**config.mk**
```make
export PLATFORM = asap7
export DESIGN_NAME = crc_field_controller_flat
export DESIGN_NICKNAME = d
export VERILOG_FILES = /design/src/rtl/crc_field_controller_if.sv /design/src/rtl/crc_field_controller.sv /design/src/flat_wrapper.sv
export SDC_FILE = /design/constraint.sdc
export NUM_CORES = 1
export LEC_CHECK = 0
export BUFFER_PORTS_ARGS = -buffer_cell BUFx2_ASAP7_75t_R
export CAP_MARGIN = 20
export CORE_ASPECT_RATIO = 0.75
export CORE_UTILIZATION = 37
export CORNER = TC
export DETAILED_ROUTE_END_ITERATION = 8
export HOLD_SLACK_MARGIN = 10.0
export PLACE_DENSITY = 0.69
export SYNTH_ARGS = -nofsm -noshare
export SYNTH_HDL_FRONTEND = slang
export SYNTH_SLANG_ARGS = --single-unit
```
**constraint.sdc**
```tcl
# times in ps, capacitances in fF
create_clock -name clk -period 1080 [get_ports clk]
set_clock_uncertainty 15 [all_clocks]
set_input_delay 324 -clock clk [delete_from_list [all_inputs] [get_ports clk]]
set_output_delay 324 -clock clk [all_outputs]
set_load 2 [all_outputs]
```
**src/rtl/crc_field_controller_if.sv**
```systemverilog
// crc_field_controller_if: front-end strobes and CRC datapath signals of the CRC field controller
//   front end -> controller : sample_point, rx_bit, is_stuff, frame_start, fd_frame, dlc, dlc_valid, data_end, abort
//   datapath  -> controller : crc_value
//   controller -> datapath / error logic : crc_init, crc_on, crc_sel, crc_field, crc_done, crc_ok, crc_error
interface crc_field_controller_if;
    logic        sample_point, rx_bit, is_stuff, frame_start, fd_frame, dlc_valid, data_end, abort;
    logic [3:0]  dlc;
    logic [20:0] crc_value;
    logic        crc_init, crc_on, crc_field, crc_done, crc_ok, crc_error;
    logic [1:0]  crc_sel;
    modport master (
        output sample_point, rx_bit, is_stuff, frame_start, fd_frame, dlc, dlc_valid, data_end, abort, crc_value,
        input  crc_init, crc_on, crc_sel, crc_field, crc_done, crc_ok, crc_error
    );
    modport slave (
        input  sample_point, rx_bit, is_stuff, frame_start, fd_frame, dlc, dlc_valid, data_end, abort, crc_value,
        output crc_init, crc_on, crc_sel, crc_field, crc_done, crc_ok, crc_error
    );
endinterface

```
**src/rtl/crc_field_controller.sv**
```systemverilog
// crc_field_controller: sequences the CAN/CAN FD CRC datapath from SOF to the end of the CRC field
//   clk       : system clock
//   reset     : asynchronous, active-high
//   bus.slave : destuffed bit stream and frame events in, crc_value from the datapath;
//               crc_init/crc_on/crc_sel to the datapath, crc_field/crc_done/crc_ok/crc_error out
module crc_field_controller #(
    parameter int CLASSIC_LEN      = 15,
    parameter int FD_SHORT_LEN     = 17,
    parameter int FD_LONG_LEN      = 21,
    parameter int FD_SHORT_MAX_DLC = 10
) (
    input logic clk,
    input logic reset,
    crc_field_controller_if.slave bus
);
    typedef enum logic [2:0] {IDLE, CALC, LATCH, FIELD, DONE} state_t;
    state_t      state, state_nx;
    logic [1:0]  sel;
    logic [20:0] exp_crc;
    logic [4:0]  cnt, len;
    logic        flag, err, take, mm, last;
    // received bits arrive MSB first, so the counter doubles as the expected-bit index
    assign take = state == FIELD && bus.sample_point && !bus.is_stuff;
    assign mm   = bus.rx_bit ^ exp_crc[cnt - 5'd1];
    assign last = take && cnt == 5'd1;
    assign len  = sel == 2'd1 ? 5'(CLASSIC_LEN) : sel == 2'd2 ? 5'(FD_SHORT_LEN) : 5'(FD_LONG_LEN);
    always_ff @(posedge clk or posedge reset)
        if (reset) state <= IDLE;
        else state <= state_nx;
    always_comb begin
        state_nx = state;
        case (state)
            IDLE:    state_nx = bus.sample_point && bus.frame_start ? CALC : IDLE;
            CALC:    state_nx = bus.sample_point && bus.data_end ? LATCH : CALC;
            LATCH:   state_nx = sel == 2'd0 ? DONE : FIELD;
            FIELD:   state_nx = last ? DONE : FIELD;
            default: state_nx = IDLE;
        endcase
        if (bus.abort) state_nx = IDLE;
        // reset is folded in so every output is 0 while reset is held
        bus.crc_init  = !reset && state == IDLE && bus.sample_point && bus.frame_start && !bus.abort;
        bus.crc_on    = state == CALC;
        bus.crc_sel   = state == CALC || state == LATCH || state == FIELD ? sel : 2'd0;
        bus.crc_field = state == FIELD;
        bus.crc_done  = state == DONE;
        bus.crc_error = state == DONE && err;
        bus.crc_ok    = state == DONE && !err;
    end
    always_ff @(posedge clk or posedge reset)
        if (reset) begin
            sel     <= 2'd0;
            exp_crc <= 21'd0;
            cnt     <= 5'd0;
            flag    <= 1'b0;
            err     <= 1'b0;
        end else if (bus.abort) begin
            sel <= 2'd0;
        end else begin
            case (state)
                IDLE: if (bus.sample_point && bus.frame_start) sel <= 2'd0;
                // sel == 0 marks "no DLC yet", so only the first dlc_valid selects the polynomial
                CALC: if (bus.sample_point && bus.dlc_valid && sel == 2'd0)
                    sel <= !bus.fd_frame ? 2'd1 : int'(bus.dlc) <= FD_SHORT_MAX_DLC ? 2'd2 : 2'd3;
                LATCH: begin
                    exp_crc <= bus.crc_value;
                    cnt     <= len;
                    flag    <= 1'b0;
                    err     <= sel == 2'd0;
                end
                FIELD: if (take) begin
                    cnt  <= cnt - 5'd1;
                    flag <= flag | mm;
                    if (cnt == 5'd1) err <= flag | mm;
                end
                default: ;
            endcase
        end
endmodule

```
**src/flat_wrapper.sv**
```systemverilog
// flat-port wrapper written by rule: the top's interface ports become plain ports
module crc_field_controller_flat 
#(
    parameter int CLASSIC_LEN      = 15,
    parameter int FD_SHORT_LEN     = 17,
    parameter int FD_LONG_LEN      = 21,
    parameter int FD_SHORT_MAX_DLC = 10
)
  (clk, reset, bus_sample_point, bus_rx_bit, bus_is_stuff, bus_frame_start, bus_fd_frame, bus_dlc, bus_dlc_valid, bus_data_end, bus_abort, bus_crc_value, bus_crc_init, bus_crc_on, bus_crc_sel, bus_crc_field, bus_crc_done, bus_crc_ok, bus_crc_error);
  crc_field_controller_if bus_i ();
  input logic clk;
  input logic reset;
  input wire logic [$bits(bus_i.sample_point)-1:0] bus_sample_point;
  input wire logic [$bits(bus_i.rx_bit)-1:0] bus_rx_bit;
  input wire logic [$bits(bus_i.is_stuff)-1:0] bus_is_stuff;
  input wire logic [$bits(bus_i.frame_start)-1:0] bus_frame_start;
  input wire logic [$bits(bus_i.fd_frame)-1:0] bus_fd_frame;
  input wire logic [$bits(bus_i.dlc)-1:0] bus_dlc;
  input wire logic [$bits(bus_i.dlc_valid)-1:0] bus_dlc_valid;
  input wire logic [$bits(bus_i.data_end)-1:0] bus_data_end;
  input wire logic [$bits(bus_i.abort)-1:0] bus_abort;
  input wire logic [$bits(bus_i.crc_value)-1:0] bus_crc_value;
  output wire logic [$bits(bus_i.crc_init)-1:0] bus_crc_init;
  output wire logic [$bits(bus_i.crc_on)-1:0] bus_crc_on;
  output wire logic [$bits(bus_i.crc_sel)-1:0] bus_crc_sel;
  output wire logic [$bits(bus_i.crc_field)-1:0] bus_crc_field;
  output wire logic [$bits(bus_i.crc_done)-1:0] bus_crc_done;
  output wire logic [$bits(bus_i.crc_ok)-1:0] bus_crc_ok;
  output wire logic [$bits(bus_i.crc_error)-1:0] bus_crc_error;
  assign bus_i.sample_point = bus_sample_point;
  assign bus_i.rx_bit = bus_rx_bit;
  assign bus_i.is_stuff = bus_is_stuff;
  assign bus_i.frame_start = bus_frame_start;
  assign bus_i.fd_frame = bus_fd_frame;
  assign bus_i.dlc = bus_dlc;
  assign bus_i.dlc_valid = bus_dlc_valid;
  assign bus_i.data_end = bus_data_end;
  assign bus_i.abort = bus_abort;
  assign bus_i.crc_value = bus_crc_value;
  assign bus_crc_init = bus_i.crc_init;
  assign bus_crc_on = bus_i.crc_on;
  assign bus_crc_sel = bus_i.crc_sel;
  assign bus_crc_field = bus_i.crc_field;
  assign bus_crc_done = bus_i.crc_done;
  assign bus_crc_ok = bus_i.crc_ok;
  assign bus_crc_error = bus_i.crc_error;
  crc_field_controller #(.CLASSIC_LEN(CLASSIC_LEN), .FD_SHORT_LEN(FD_SHORT_LEN), .FD_LONG_LEN(FD_LONG_LEN), .FD_SHORT_MAX_DLC(FD_SHORT_MAX_DLC)) u_core (.clk(clk), .reset(reset), .bus(bus_i));
endmodule
```
**asap7_excerpts/config.mk**
```make
# Excerpt of asap7/config.mk
# A value set with ?= is a default, which the design's own settings replace.
export DONT_USE_CELLS          = *x1p*_ASAP7* *xp*_ASAP7*
export DONT_USE_CELLS          += SDF* ICG*
export MIN_ROUTING_LAYER       ?= M2
export MIN_CLK_ROUTING_LAYER   ?= M4
export MAX_ROUTING_LAYER       ?= M7
```
**asap7_excerpts/tech.lef**
```lef
# Excerpt of asap7/lef/asap7_tech_1x_201209.lef
LAYER M1
  TYPE ROUTING ;
  DIRECTION VERTICAL ;
  PITCH 0.036 ;
  WIDTH 0.018 ;
END M1
LAYER M2
  TYPE ROUTING ;
  DIRECTION HORIZONTAL ;
  WIDTH 0.018 ;
  PITCH 0.045 0.036 ;
END M2
LAYER M3
  TYPE ROUTING ;
  DIRECTION VERTICAL ;
  PITCH 0.036 ;
  WIDTH 0.018 ;
END M3
LAYER M4
  TYPE ROUTING ;
  DIRECTION HORIZONTAL ;
  PITCH 0.048 ;
  WIDTH 0.024 ;
END M4
LAYER M5
  TYPE ROUTING ;
  DIRECTION VERTICAL ;
  PITCH 0.048 ;
  WIDTH 0.024 ;
END M5
LAYER M6
  TYPE ROUTING ;
  DIRECTION HORIZONTAL ;
  PITCH 0.064 ;
  WIDTH 0.032 ;
END M6
LAYER M7
  TYPE ROUTING ;
  DIRECTION VERTICAL ;
  PITCH 0.064 ;
  WIDTH 0.032 ;
  TYPE ROUTING ;
  DIRECTION VERTICAL ;
END M7
# Excerpt of asap7/lef/asap7sc7p5t_28_R_1x_220121a.lef
SITE asap7sc7p5t
  CLASS CORE ;
  SIZE 0.054 BY 0.270 ;
END asap7sc7p5t
```
**asap7_excerpts/setRC.tcl**
```tcl
# Excerpt of asap7/setRC.tcl
# Resistance in kohm and capacitance in fF, per um of wire. Final timing uses extracted values instead.
set_layer_rc -layer M2 -resistance 4.62311E-02 -capacitance 1.84542E-01
set_layer_rc -layer M3 -resistance 3.63251E-02 -capacitance 1.53955E-01
set_layer_rc -layer M4 -resistance 2.03083E-02 -capacitance 1.89434E-01
set_layer_rc -layer M5 -resistance 1.93005E-02 -capacitance 1.71593E-01
set_layer_rc -layer M6 -resistance 1.18619E-02 -capacitance 1.76146E-01
set_layer_rc -layer M7 -resistance 1.25311E-02 -capacitance 1.47030E-01
set_wire_rc -signal -resistance 3.23151E-02 -capacitance 1.73323E-01
set_wire_rc -clock -resistance 5.13971E-02 -capacitance 1.44549E-01
```
**asap7_excerpts/cells.lib**
```liberty
/* An excerpt, not the whole library; the values are those that the flow read. It holds, for a
   selection of cell families, the type with the most instances after synthesis of run 1. It also
   covers part of the worst setup path after synthesis of run 1. Some of that path's arcs have their
   delay table, with only the index points near the path's slews and loads. All files have the units
   and conditions of the first. Other cells, attributes and tables are omitted. */
/* asap7/lib/NLDM/asap7sc7p5t_INVBUF_RVT_TT_nldm_220122.lib.gz */
library (asap7sc7p5t_INVBUF_RVT_TT_nldm_211120) {
  delay_model : table_lookup;
  capacitive_load_unit (1,ff);
  leakage_power_unit : "1pW";
  time_unit : "1ps";
  voltage_unit : "1V";
  input_threshold_pct_fall : 50;
  input_threshold_pct_rise : 50;
  nom_temperature : 25;
  nom_voltage : 0.7;
  output_threshold_pct_fall : 50;
  output_threshold_pct_rise : 50;
  slew_lower_threshold_pct_fall : 10;
  slew_lower_threshold_pct_rise : 10;
  slew_upper_threshold_pct_fall : 90;
  slew_upper_threshold_pct_rise : 90;
  operating_conditions (PVT_0P7V_25C) {
    process : 1;
    temperature : 25;
    voltage : 0.7;
  }
  lu_table_template (delay_template_7x7_x1) {
    variable_1 : input_net_transition;
    variable_2 : total_output_net_capacitance;
  }
  cell (INVx1_ASAP7_75t_R) {
    area : 0.04374;
    leakage_power () {
      value : 51.1588;
    }
    pin (Y) {
      direction : output;
      function : "!A";
      max_capacitance : 46.08;
      timing () {
        related_pin : "A";
        timing_sense : negative_unate;
        timing_type : combinational;
        cell_rise (delay_template_7x7_x1) {
          index_1 ("5, 10");
          index_2 ("23.04, 46.08");
          values ( \
            "95.0852, 185.841", \
            "96.774, 187.526" \
          );
        }
      }
    }
    pin (A) {
      direction : input;
      capacitance : 0.619928;
    }
  }
}
/* asap7/lib/NLDM/asap7sc7p5t_OA_RVT_TT_nldm_211120.lib.gz */
library (asap7sc7p5t_OA_RVT_TT_nldm_211120) {
  cell (OA21x2_ASAP7_75t_R) {
    area : 0.10206;
    leakage_power () {
      value : 177.822;
    }
    pin (Y) {
      direction : output;
      function : "(A1 * B) + (A2 * B)";
      max_capacitance : 92.16;
    }
    pin (A1) {
      direction : input;
      capacitance : 0.554684;
    }
    pin (A2) {
      direction : input;
      capacitance : 0.584891;
    }
    pin (B) {
      direction : input;
      capacitance : 0.572654;
    }
  }
}
/* asap7/lib/NLDM/asap7sc7p5t_SEQ_RVT_TT_nldm_220123.lib */
library (asap7sc7p5t_SEQ_RVT_TT_nldm_220123) {
  cell (DFFASRHQNx1_ASAP7_75t_R) {
    area : 0.37908;
    leakage_power () {
      value : 288.555;
    }
    pin (QN) {
      direction : output;
      function : "IQN";
      max_capacitance : 46.08;
    }
    pin (CLK) {
      direction : input;
      capacitance : 0.462899;
    }
    pin (D) {
      direction : input;
      capacitance : 0.561679;
    }
    pin (RESETN) {
      direction : input;
      capacitance : 0.73979;
    }
    pin (SETN) {
      direction : input;
      capacitance : 1.07945;
    }
    ff (IQN,IQNN) {
      clear : "!SETN";
      clocked_on : "CLK";
      next_state : "!D";
      preset : "!RESETN";
    }
  }
}
/* asap7/lib/NLDM/asap7sc7p5t_SIMPLE_RVT_TT_nldm_211120.lib.gz */
library (asap7sc7p5t_SIMPLE_RVT_TT_nldm_211120) {
  lu_table_template (delay_template_7x7_x1) {
    variable_1 : input_net_transition;
    variable_2 : total_output_net_capacitance;
  }
  cell (AND3x1_ASAP7_75t_R) {
    area : 0.08748;
    pin (Y) {
      direction : output;
      function : "(A * B * C)";
      max_capacitance : 46.08;
      timing () {
        related_pin : "B";
        timing_sense : positive_unate;
        timing_type : combinational;
        cell_rise (delay_template_7x7_x1) {
          index_1 ("160, 320");
          index_2 ("1.44, 2.88");
          values ( \
            "48.1499, 54.9234", \
            "59.7234, 66.812" \
          );
        }
      }
    }
    pin (A) {
      direction : input;
      capacitance : 0.589755;
    }
    pin (B) {
      direction : input;
      capacitance : 0.553015;
    }
    pin (C) {
      direction : input;
      capacitance : 0.55229;
    }
  }
  cell (NAND2x1_ASAP7_75t_R) {
    area : 0.08748;
    leakage_power () {
      value : 91.2355;
    }
    pin (Y) {
      direction : output;
      function : "(!A) + (!B)";
      max_capacitance : 46.08;
    }
    pin (A) {
      direction : input;
      capacitance : 0.990183;
    }
    pin (B) {
      direction : input;
      capacitance : 0.990331;
    }
  }
}
```
; ---- Use of the excerpt's cells after synthesis of run 1
[synth_cells_by_type]
columns = cell_type, n, area_um2
row1 = DFFASRHQNx1, 33, 12.510
row2 = OA21x2, 31, 3.164
row3 = INVx1, 27, 1.181
row4 = NAND2x1, 25, 2.187
row5 = AND3x1, 11, 0.962
row6 = other types (23), 89, 8.923
row7 = all cells, 216, 28.927

; ---- Slew, load and delay along the worst setup path after synthesis of run 1
; Ideal clock, no wire load.
[synth_path_start]
path_kind = input to output
port_arrival_ps = 324.0
[synth_arcs]
columns = cell_type, pins, edges, in_slew_ps, fanout, load_cap_fF, arc_delay_ps, t_out_ps
row1 = INVx1, A to Y, fall to rise, 0.0, 34, 24.97, 101.0, 425.0
row2 = AND3x1, B to Y, rise to rise, 219.3, 1, 2.00, 55.1, 480.1
[synth_path_end]
arrival_ps = 480.1
t_required_ps = 741.0
slack_ps = 260.9

==> metrics.csv, run 1 <==
metric,value,unit
crit path capture type,primary output,
unrepaired setup endpoints after global routing,no,
average wire per standard cell,1.58,um
TritonCTS clock tree,built,
port buffer count,42,
power density of the placed cells,3360,nW/um^2
H-tree Lvls,2,
Seq pwr share,46.0,%
final setup violating endpoints,0,
required time worst endpoint,741,ps
fraction of layout cells with a size suffix above 1,37.0,%
maximum clock insertion buffer count,2,
maximum number of pins on one net before global-route repair,35,
timing-limited maximum frequency,1240,MHz
Synth area leader,DFFASRHQNx1_ASAP7_75t_R,
diodes inserted,0,
post-route cell area,34.5,um^2
Leak Pwr,24.3,nW
IO Count,43,
starting density of the core,37.7,%
GRT Total Usage,5.85,%
fraction of registers with async set/reset,100,%
Clock Tree Root,BUFx2_ASAP7_75t_R,
slew at the pin closest to its max-slew limit,264,ps
half-perimeter wire length after placement,402,um
M4 wire len,54,um
Detailed Route WL,536,um
Critical Path Fanout Max,34,
layout overhead on the synthesized area,19.3,%
number of global-route vias before repair,2041,
drt pass-1 iters,2,
area inside the core boundary,76.7,um^2
Num Clock Sinks,33,
area of the die,118,um^2
"Arr. time, crit path",469,ps
startpoint of the worst hold path,u_core.sel[1],
top-count cell post-synth,DFFASRHQNx1_ASAP7_75t_R,
post-synthesis cell type count,28,
count of final max-slew check failures,0,
Netlist Area Pre-Place,28.9,um^2
Hold Path Class,flip-flop to flip-flop,
post-placement cell area,33.9,um^2
number of gates given a new drive strength after cts,0,
Worst-Skew Late Latency,52,ps
"IR drop worst, VDD",0.000870,V
register area share after synthesis,43.2,%
detailed-routing wirelength on M2,210,um
dpl ws,276,ps
final critical delay including setup and external delays,808,ps
setup fix buffers added after clock tree synthesis,0,
worst setup margin,272,ps
Syn. warnings,1,
vias per cell,6.19,
Die H,9.66,um
count of maximum capacitance violations,0,
most instantiated flip-flop cell in the synthesis netlist,DFFASRHQNx1_ASAP7_75t_R,
clock-pin slew on the worst setup and hold paths,30,ps
DRC viols,0,
setup tns final,0,ps
total via count after detailed routing,2105,
Post-Syn Instances,216,
total net switching power,0.0383,mW
share of total power in combinational logic,35.7,%
fraction of power consumed by the clock network,18.3,%
Startpoint Class,primary input,
M3 Routed Length,245,um
number of failing hold endpoints at the final stage,0,
flip-flop and latch count after synthesis,33,
DIE WIDTH,12.2,um
sw frac,33.1,%
hold buffer count at cts,0,
GP Congestion,0.551,
Commonest cells post-synth,"DFFASRHQNx1_ASAP7_75t_R (33), OA21x2_ASAP7_75t_R (31), INVx1_ASAP7_75t_R (27)",
floorplan row count,28,
dominant cells by area after synthesis,"DFFASRHQNx1_ASAP7_75t_R (43%), OA21x2_ASAP7_75t_R (11%), NAND2x1_ASAP7_75t_R (7.6%)",
initial DRC count,52,
run status,"finished, final reports clean",
remaining global-route overflow,0,
total power after layout,0.116,mW
NumNets Final,319,
launch point of the critical path,reset,
mean area per synthesized cell,0.134,um^2
post-route core utilization,45.0,%
category of the critical setup timing path,primary input to primary output,
antenna violation net count after detailed routing,0,
wire length of the first global-routing pass,884,um
area share of the largest cell type after synthesis,43.2,%
Reg-to-Reg Start,u_core.state[1],
Relative slew margins,17.6,%
Num CTS Buffers,5,
final worst path period share,74.8,%
cell internal power dissipation,0.0775,mW
-- power by group through the flow --
stage / sequential (mW) / combinational [mW] / clock, mW
floorplan: 0.0502 / 0.0417 / 0
global placement: 0.0545 / 0.0409 / 0
detailed placement: 0.0545 / 0.0414 / 0
CTS: 0.0534 / 0.0415 / 0.0215
global route: 0.0540 / 0.0435 / 0.0227
finish: 0.0533 / 0.0414 / 0.0212
-- through the flow --
step / hold WS, ps / cells
after floorplan: 42.5 / 248
after global placement: 45.6 / 333
after detailed placement: 45.7 / 333
after CTS: 44.0 / 340
after global routing: 48.2 / 340
final: 44.3 / 340
-- worst max-delay path, stage by stage --
cell                delay (ps)
BUFx2_ASAP7_75t_R           15
INVx1_ASAP7_75t_R            7
BUFx3_ASAP7_75t_R           52
AND3x1_ASAP7_75t_R          38
BUFx2_ASAP7_75t_R           22
-- metal layers --
metal	share of wire, %	vias to the layer above	GRT usage, %
M6	0	0	0
M7	0	-	0
M1	-	831	-
M5	4.7	0	2.17
M4	10	29	2.54
M2	39	1129	12.9
M3	46	116	11.1
-- state kept, by name, indices dropped and copies added, names as in the netlist --
signal,cells
u_core.flag,1
u_core.err,1
u_core.state,3
u_core.sel,2
u_core.cnt,5
u_core.exp_crc,21
-- layout make-up --
cell class | instances | area, um^2
tie cells | 33 | 1.44
clock buffers | 6 | 0.569
well taps | 56 | 1.63
clock inverters | 1 | 0.0729
inverters | 28 | 1.24
flip-flops and latches | 33 | 12.5
multi-input cells | 140 | 13.9
fillers | 422 | 42.2
repair buffers | 43 | 3.15
-- cell families (layout without fill, tap and decap cells) --
logic type	after synthesis	count (layout)	share of synthesized area, %
AO/OA/AOI/OAI	71	71	25.6
other	1	33	0.151
XOR/XNOR	3	3	1.71
flip-flops	33	33	43.2
buffers and inverters	42	78	8.57
AND/OR/NAND/NOR	66	66	20.7
-- cell usage in the layout (no fill, tap or decap), drive strengths merged, types with 6 or more instances in the layout --
master / synthesis / routed
OA211: 10 / 10
AND2: 7 / 7
INV: 28 / 29
AO21: 19 / 19
OAI21: 6 / 6
OA21: 31 / 31
AND3: 11 / 11
AND4: 7 / 7
TIEHI: 1 / 33
DFFASRHQN: 33 / 33
NAND2: 26 / 26
OR3: 9 / 9
BUF: 14 / 49
-- worst paths after layout --
kind	end	slack, ps	cells after the start
worst max-delay path	bus_crc_init	272	5
max in group asynchronous	u_core.exp_crc[12]	728	3
min in group asynchronous	u_core.exp_crc[19]	287	3
worst max register to register	u_core.exp_crc[5]	674	5
worst min-delay path	u_core.sel[1]	44	1
worst min register to register	u_core.sel[1]	44	1
Power figures use the tool's default switching activity.
==> run 2: changes to the inputs <==
clock period = 765 ps   (was 1080 ps; I/O delays follow)
==> run 2 against run 1 <==
  * Hold slack improved by 1.2 ps
  * Combinational power is 42% higher
  * Sequential power is 41% higher
  * Cell count grew 0.29%
  * Sequential share of layout area fell by 0.21 points
  * Global-route usage is essentially flat
  * Clock-buffer cell count is 2 higher
  * Largest power group unchanged
==> metrics.csv, run 2 (synthesized netlist as in run 1, its figures left out) <==
metric,value,unit,change
starting density of the core,37.7,%,unchanged
buffers plus inverters on the worst setup path,2,,-2
count of maximum capacitance violations,0,,unchanged
average wire per standard cell,1.59,um,+0.64%
remaining global-route overflow,0,,unchanged
crit path max-delay cell type,AND5x1_ASAP7_75t_R,,
unrepaired setup endpoints after global routing,no,,
number of gates given a new drive strength after cts,0,,unchanged
cell breakdown of the critical path,BUFx2 -> AND5x1 -> AND3x1 -> BUFx2,,
GP Congestion,0.566,,+2.6%
clock-pin slew on the worst setup and hold paths,31,ps,about the same
Layout fillers,415,,-1.7%
initial DRC count,41,,-21%
final setup violating endpoints,0,,unchanged
port buffer count,42,,unchanged
slew at the pin closest to its max-slew limit,265,ps,+1.28 ps
most frequent cells in the layout,"BUFx2_ASAP7_75t_R (48), DFFASRHQNx1_ASAP7_75t_R (33), TIEHIx1_ASAP7_75t_R (33)",,
total via count after detailed routing,2146,,+1.9%
area inside the core boundary,76.7,um^2,unchanged
floorplan row count,28,,unchanged
diodes inserted,0,,unchanged
IO Count,43,,unchanged
"Arr. time, crit path",347,ps,-122 ps
largest registers,"u_core.exp_crc: 21 flops, u_core.cnt: 5 flops, u_core.state: 3 flops",,
vias per cell,6.29,,+1.6%
M2 capacity usage during global routing,13.1,%,+0.19 points
DIE WIDTH,12.2,um,unchanged
setup fix buffers added after clock tree synthesis,0,,unchanged
category of the critical setup timing path,primary input to primary output,,
"IR drop worst, VDD",0.00127,V,+46%
wire length of the first global-routing pass,868,um,-1.8%
half-perimeter wire length after placement,397,um,-1.2%
required time worst endpoint,521,ps,-221 ps
total power after layout,0.170,mW,+47%
Critical Path Fanout Max,5,,-85%
Die H,9.66,um,unchanged
maximum clock insertion buffer count,2,,unchanged
Startpoint Class,primary input,,
Num Clock Sinks,33,,unchanged
peak per-stage delay on the critical path,47,ps,-4 ps
top register by number of flip-flops,u_core.exp_crc,,
Relative slew margins,17.2,%,-0.40 points
area of the die,118,um^2,unchanged
final worst path period share,77.3,%,
DRC viols,0,,unchanged
hold buffer count at cts,0,,unchanged
"most used cell, CP",BUFx2_ASAP7_75t_R,,
number of global-route vias before repair,1987,,-2.6%
Clock Tree Root,BUFx2_ASAP7_75t_R,,
Leak Pwr,24.5,nW,+1.2%
Num CTS Buffers,5,,unchanged
final critical delay including setup and external delays,591,ps,
M4 demand-to-capacity share in global routing,2.77,%,+0.24 points
H-tree Lvls,2,,unchanged
M3 GRT Util,10.5,%,-0.52 points
fraction of layout cells with a size suffix above 1,37.2,%,+0.22 points
family with the most delay on the worst path,simple AND/OR/NAND/NOR gates,,
Hold Path Class,flip-flop to flip-flop,,
TritonCTS clock tree,built,,
"commonest non-fill, non-tap cell in the layout",BUFx2_ASAP7_75t_R,,
antenna violation net count after detailed routing,0,,unchanged
Detailed Route WL,541,um,+0.93%
setup tns final,0,ps,unchanged
GRT Total Usage,5.82,%,-0.031 points
drt pass-1 iters,2,,unchanged
number of failing hold endpoints at the final stage,0,,unchanged
count of final max-slew check failures,0,,unchanged
most used routing layer,M2,,
Worst-Skew Late Latency,52,ps,about the same
run status,"finished, final reports clean",,
maximum number of pins on one net before global-route repair,34,,-2.9%
crit path capture type,primary output,,
layout overhead on the synthesized area,20.0,%,
power density of the placed cells,4900,nW/um^2,+46%
timing-limited maximum frequency,1690,MHz,
max FFs per register,21,,unchanged
NumNets Final,319,,unchanged
## run 2: cell types whose count changed in the layout (fill, tap and decap cells not counted)
cell | before | now
BUFx2_ASAP7_75t_R | 47 | 48
BUFx10_ASAP7_75t_R | 1 | 2
INVx3_ASAP7_75t_R | 1 | 0
## run 2: final timing paths
path | start | endpoint | slack, ps | cells after the start
max | bus_sample_point | bus_crc_init | 174 | 4
min | u_core.sel[1] | u_core.sel[1] | 45 | 1
max reg2reg | u_core.state[2] | u_core.exp_crc[19] | 365 | 4
min reg2reg | u_core.sel[1] | u_core.sel[1] | 45 | 1
max in group asynchronous | reset | u_core.cnt[1] | 502 | 3
min in group asynchronous | reset | u_core.exp_crc[17] | 201 | 3
## run 2: cell type report
class | count | area [um^2] | share of cell area, %
inverters | 28 | 1.24 | 3.57
repair buffers | 43 | 3.15 | 9.07
multi-input cells | 140 | 13.9 | 40.0
tie cells | 33 | 1.44 | 4.16
flip-flops and latches | 33 | 12.5 | 36.0
clock buffers | 8 | 0.846 | 2.44
well taps | 56 | 1.63 | 4.70
## run 2: stage by stage
stage               cell area [um^2]  hold slack (ps)  worst slack [ps]  std cells  util [%]
global placement                33.9             45.5               176        333      44.1
floorplan                       30.3             42.5               135        248         -
detailed placement              33.9             47.5               175        333      44.1
CTS                             34.7             45.8               175        341      45.2
global route                    34.7             48.3               172        341      45.2
finish                          34.7             45.5               174        341      45.2
## run 2: metal layers
metal | up-vias | part of all wire, % | routed length [um]
M4 | 32 | 10 | 56
M6 | 0 | 0 | 0
M1 | 831 | - | -
M3 | 136 | 44 | 236
M7 | - | 0 | 0
M5 | 0 | 4.4 | 24
M2 | 1147 | 41 | 224
## run 2: power breakdown
part | internal, mW | switching, mW
Combinational | 0.0353 | 0.0233
Clock | 0.0188 | 0.0176
Sequential | 0.0614 | 0.0138
Total | 0.116 | 0.0546
==> run 3: changes to the inputs <==
ABC_AREA = 1   (was default)
PLACE_DENSITY = 0.68   (was 0.69)
clock period = 545 ps   (was 765 ps; I/O delays follow)
==> run 3 against run 2 <==
  * Routed wire length up 2.4%
  * Global-route usage grew 0.22 points
  * Area after synthesis increased by 3.3%
  * Critical path depth unchanged
  * Cell count grew 2.1%
==> metrics.csv, run 3 <==
metric,value,unit,change
starting density of the core,38.3,%,+0.62 points
fraction of power consumed by the clock network,13.4,%,-8.0 points
Critical Path Fanout Max,6,,+1
total via count after detailed routing,2073,,-3.4%
launch point of the critical path,bus_sample_point,,
fraction of registers with async set/reset,100,%,unchanged
final setup violating endpoints,0,,unchanged
dominant cells by area after synthesis,"DFFASRHQNx1_ASAP7_75t_R (42%), NOR2x1_ASAP7_75t_R (12%), AO21x1_ASAP7_75t_R (7.9%)",,
clock-pin slew on the worst setup and hold paths,28,ps,-4 ps
top register by number of flip-flops,u_core.exp_crc,,
GRT Total Usage,6.04,%,+0.22 points
most instantiated flip-flop cell in the synthesis netlist,DFFASRHQNx1_ASAP7_75t_R,,
maximum number of pins on one net before global-route repair,34,,unchanged
Netlist Area Pre-Place,29.9,um^2,+3.3%
area inside the core boundary,78.0,um^2,+1.6%
Post-Syn Instances,215,,-0.46%
Worst-Skew Late Latency,52,ps,about the same
vias per cell,5.96,,-5.3%
detailed-routing wirelength on M2,240,um,+7.1%
Num Clock Sinks,33,,unchanged
final worst path period share,81.9,%,
diodes inserted,0,,unchanged
number of gates given a new drive strength after cts,0,,unchanged
remaining global-route overflow,0,,unchanged
Synth area leader,DFFASRHQNx1_ASAP7_75t_R,,
crit path capture type,primary output,,
share of total power in combinational logic,43.4,%,+9.0 points
timing-limited maximum frequency,2240,MHz,
Cells after DPL,340,,+2.1%
count of final max-slew check failures,0,,unchanged
Leak Pwr,23.2,nW,-5.4%
count of maximum capacitance violations,0,,unchanged
"commonest non-fill, non-tap cell in the layout",BUFx2_ASAP7_75t_R,,
mean area per synthesized cell,0.139,um^2,+3.8%
DRC viols,0,,unchanged
Num CTS Buffers,5,,unchanged
reg2reg setup slack,159,ps,-207 ps
FF-to-FF path depth,10,,+6
unrepaired setup endpoints after global routing,no,,
TritonCTS clock tree,built,,
power density of the placed cells,7770,nW/um^2,+59%
top-count cell post-synth,NOR2x1_ASAP7_75t_R,,
most frequent cells in the layout,"BUFx2_ASAP7_75t_R (50), NOR2x1_ASAP7_75t_R (42), DFFASRHQNx1_ASAP7_75t_R (33), TIEHIx1_ASAP7_75t_R (33), AO21x1_ASAP7_75t_R (27)",,
most used routing layer,M2,,
setup tns final,0,ps,unchanged
maximum clock insertion buffer count,2,,unchanged
end of the worst register-to-register path,u_core.err,,
slew at the pin closest to its max-slew limit,151,ps,-114 ps
sw frac,40.5,%,+8.4 points
Relative slew margins,52.9,%,+36 points
startpoint of the worst hold path,u_core.sel[0],,
IO Count,43,,unchanged
average wire per standard cell,1.59,um,+0.34%
largest registers,"u_core.exp_crc: 21 flops, u_core.cnt: 5 flops, u_core.state: 3 flops",,
post-synthesis cell type count,29,,+3.6%
area of the die,121,um^2,+2.7%
Hold Path Class,flip-flop to flip-flop,,
M4 demand-to-capacity share in global routing,2.27,%,-0.50 points
M3 Routed Length,248,um,+5.1%
number of failing hold endpoints at the final stage,0,,unchanged
Commonest cells post-synth,"NOR2x1_ASAP7_75t_R (42), DFFASRHQNx1_ASAP7_75t_R (33), AO21x1_ASAP7_75t_R (27)",,
Seq pwr share,43.1,%,-1.1 points
initial DRC count,44,,+7.3%
layout overhead on the synthesized area,20.7,%,
setup fix buffers added after clock tree synthesis,0,,unchanged
port buffer count,42,,unchanged
"IR drop worst, VDD",0.00200,V,+57%
"Arr. time, crit path",268,ps,-79 ps
number of cells on the worst hold path,1,,unchanged
total net switching power,0.114,mW,+110%
M3 GRT Util,10.2,%,-0.37 points
Syn. warnings,1,,unchanged
DIE WIDTH,12.4,um,+1.4%
"count of placed standard cells in the final layout, fillers left out",348,,+2.1%
run status,"finished, final reports clean",,
max FFs per register,21,,unchanged
M4 wire len,38,um,-32%
Clock Tree Root,BUFx2_ASAP7_75t_R,,
cell internal power dissipation,0.167,mW,+44%
required time worst endpoint,367,ps,-154 ps
flip-flop and latch count after synthesis,33,,unchanged
Die H,9.78,um,+1.3%
fraction of layout cells with a size suffix above 1,28.1,%,-9.1 points
Startpoint Class,primary input,,
area share of the largest cell type after synthesis,41.9,%,-1.4 points
Reg-to-Reg Start,u_core.cnt[1],,
total power after layout,0.280,mW,+65%
final critical delay including setup and external delays,447,ps,
hold path endpoint,u_core.sel[0],,
number of global-route vias before repair,2048,,+3.1%
half-perimeter wire length after placement,428,um,+7.8%
register area share after synthesis,41.9,%,-1.4 points
NumNets Final,326,,+2.2%
GP Congestion,0.579,,+2.4%
hold buffer count at cts,0,,unchanged
drt pass-1 iters,3,,+1
wire length of the first global-routing pass,940,um,+8.3%
post-route core utilization,46.3,%,+1.0 points
Detailed Route WL,554,um,+2.4%
M2 capacity usage during global routing,15.2,%,+2.1 points
category of the critical setup timing path,primary input to primary output,,
H-tree Lvls,2,,unchanged
floorplan row count,28,,unchanged
antenna violation net count after detailed routing,0,,unchanged
run 3: changes by cell type in the layout (fill, tap and decap cells not counted), sizes merged, moves of 4 or more:
cell,change
NOR2,+40
OA21,-26
NAND2,-15
NOR3,+11
OA211,-10
AO21,+8
AOI21,+8
OR3,-8
INV,-6
AND4,-5
XOR2,+4
run 3: logic make-up (layout without fill, tap and decap cells):
group | after synthesis | after routing | synth area share (%)
other cells | 1 | 33 | 0.146
buf+inv | 30 | 75 | 6.30
compound gates | 56 | 56 | 19.4
flops | 33 | 33 | 41.9
xor+xnor | 4 | 4 | 2.15
simple gates | 91 | 91 | 30.1
run 3: how the worst max path moves through the flow:
stage,endpoint,depth (start not counted)
floorplan,bus_crc_init,2
global placement,bus_crc_init,4
detailed placement,bus_crc_init,4
CTS,bus_crc_init,4
global route,bus_crc_init,4
finish,bus_crc_init,4
run 3: per-layer routing:
metal	vias up	share of wire, %
M7	-	0
M6	0	0
M5	0	4.7
M4	33	6.9
M3	91	45
M2	1121	43
M1	828	-
run 3: critical path, cell delays in order:
cell,delay [ps]
BUFx2_ASAP7_75t_R,21
AND4x1_ASAP7_75t_R,36
AND3x1_ASAP7_75t_R,25
BUFx2_ASAP7_75t_R,21
run 3: final cells by class:
| class | count | area (um^2) |
|---|---|---|
| fill | 437 | 41.9 |
| sequential | 33 | 12.5 |
| clock buffer | 8 | 0.583 |
| tap | 56 | 1.63 |
| multi-input combinational | 151 | 15.4 |
| timing repair buffer | 45 | 3.38 |
| tie | 33 | 1.44 |
| inverter | 22 | 1.08 |
run 3: power by group through the flow:
stage | Sequential (mW) | Combinational, mW | Clock (mW)
2_1_floorplan | 0.118 | 0.114 | 0
3_3_place_gp | 0.124 | 0.121 | 0
3_5_place_dp | 0.124 | 0.122 | 0
4_1_cts | 0.121 | 0.122 | 0.0382
5_1_grt | 0.123 | 0.129 | 0.0409
6_report | 0.121 | 0.122 | 0.0376
run 3: through the flow:
step / hold slack, ps / setup WS [ps] / cell area (um^2)
after floorplan: 42.0 / 52.2 / 31.3
after global placement: 44.4 / 101 / 35.5
after detailed placement: 45.3 / 99.5 / 35.5
after CTS: 43.9 / 99.5 / 36.1
after global routing: 47.1 / 96.5 / 36.1
final: 43.2 / 98.4 / 36.1
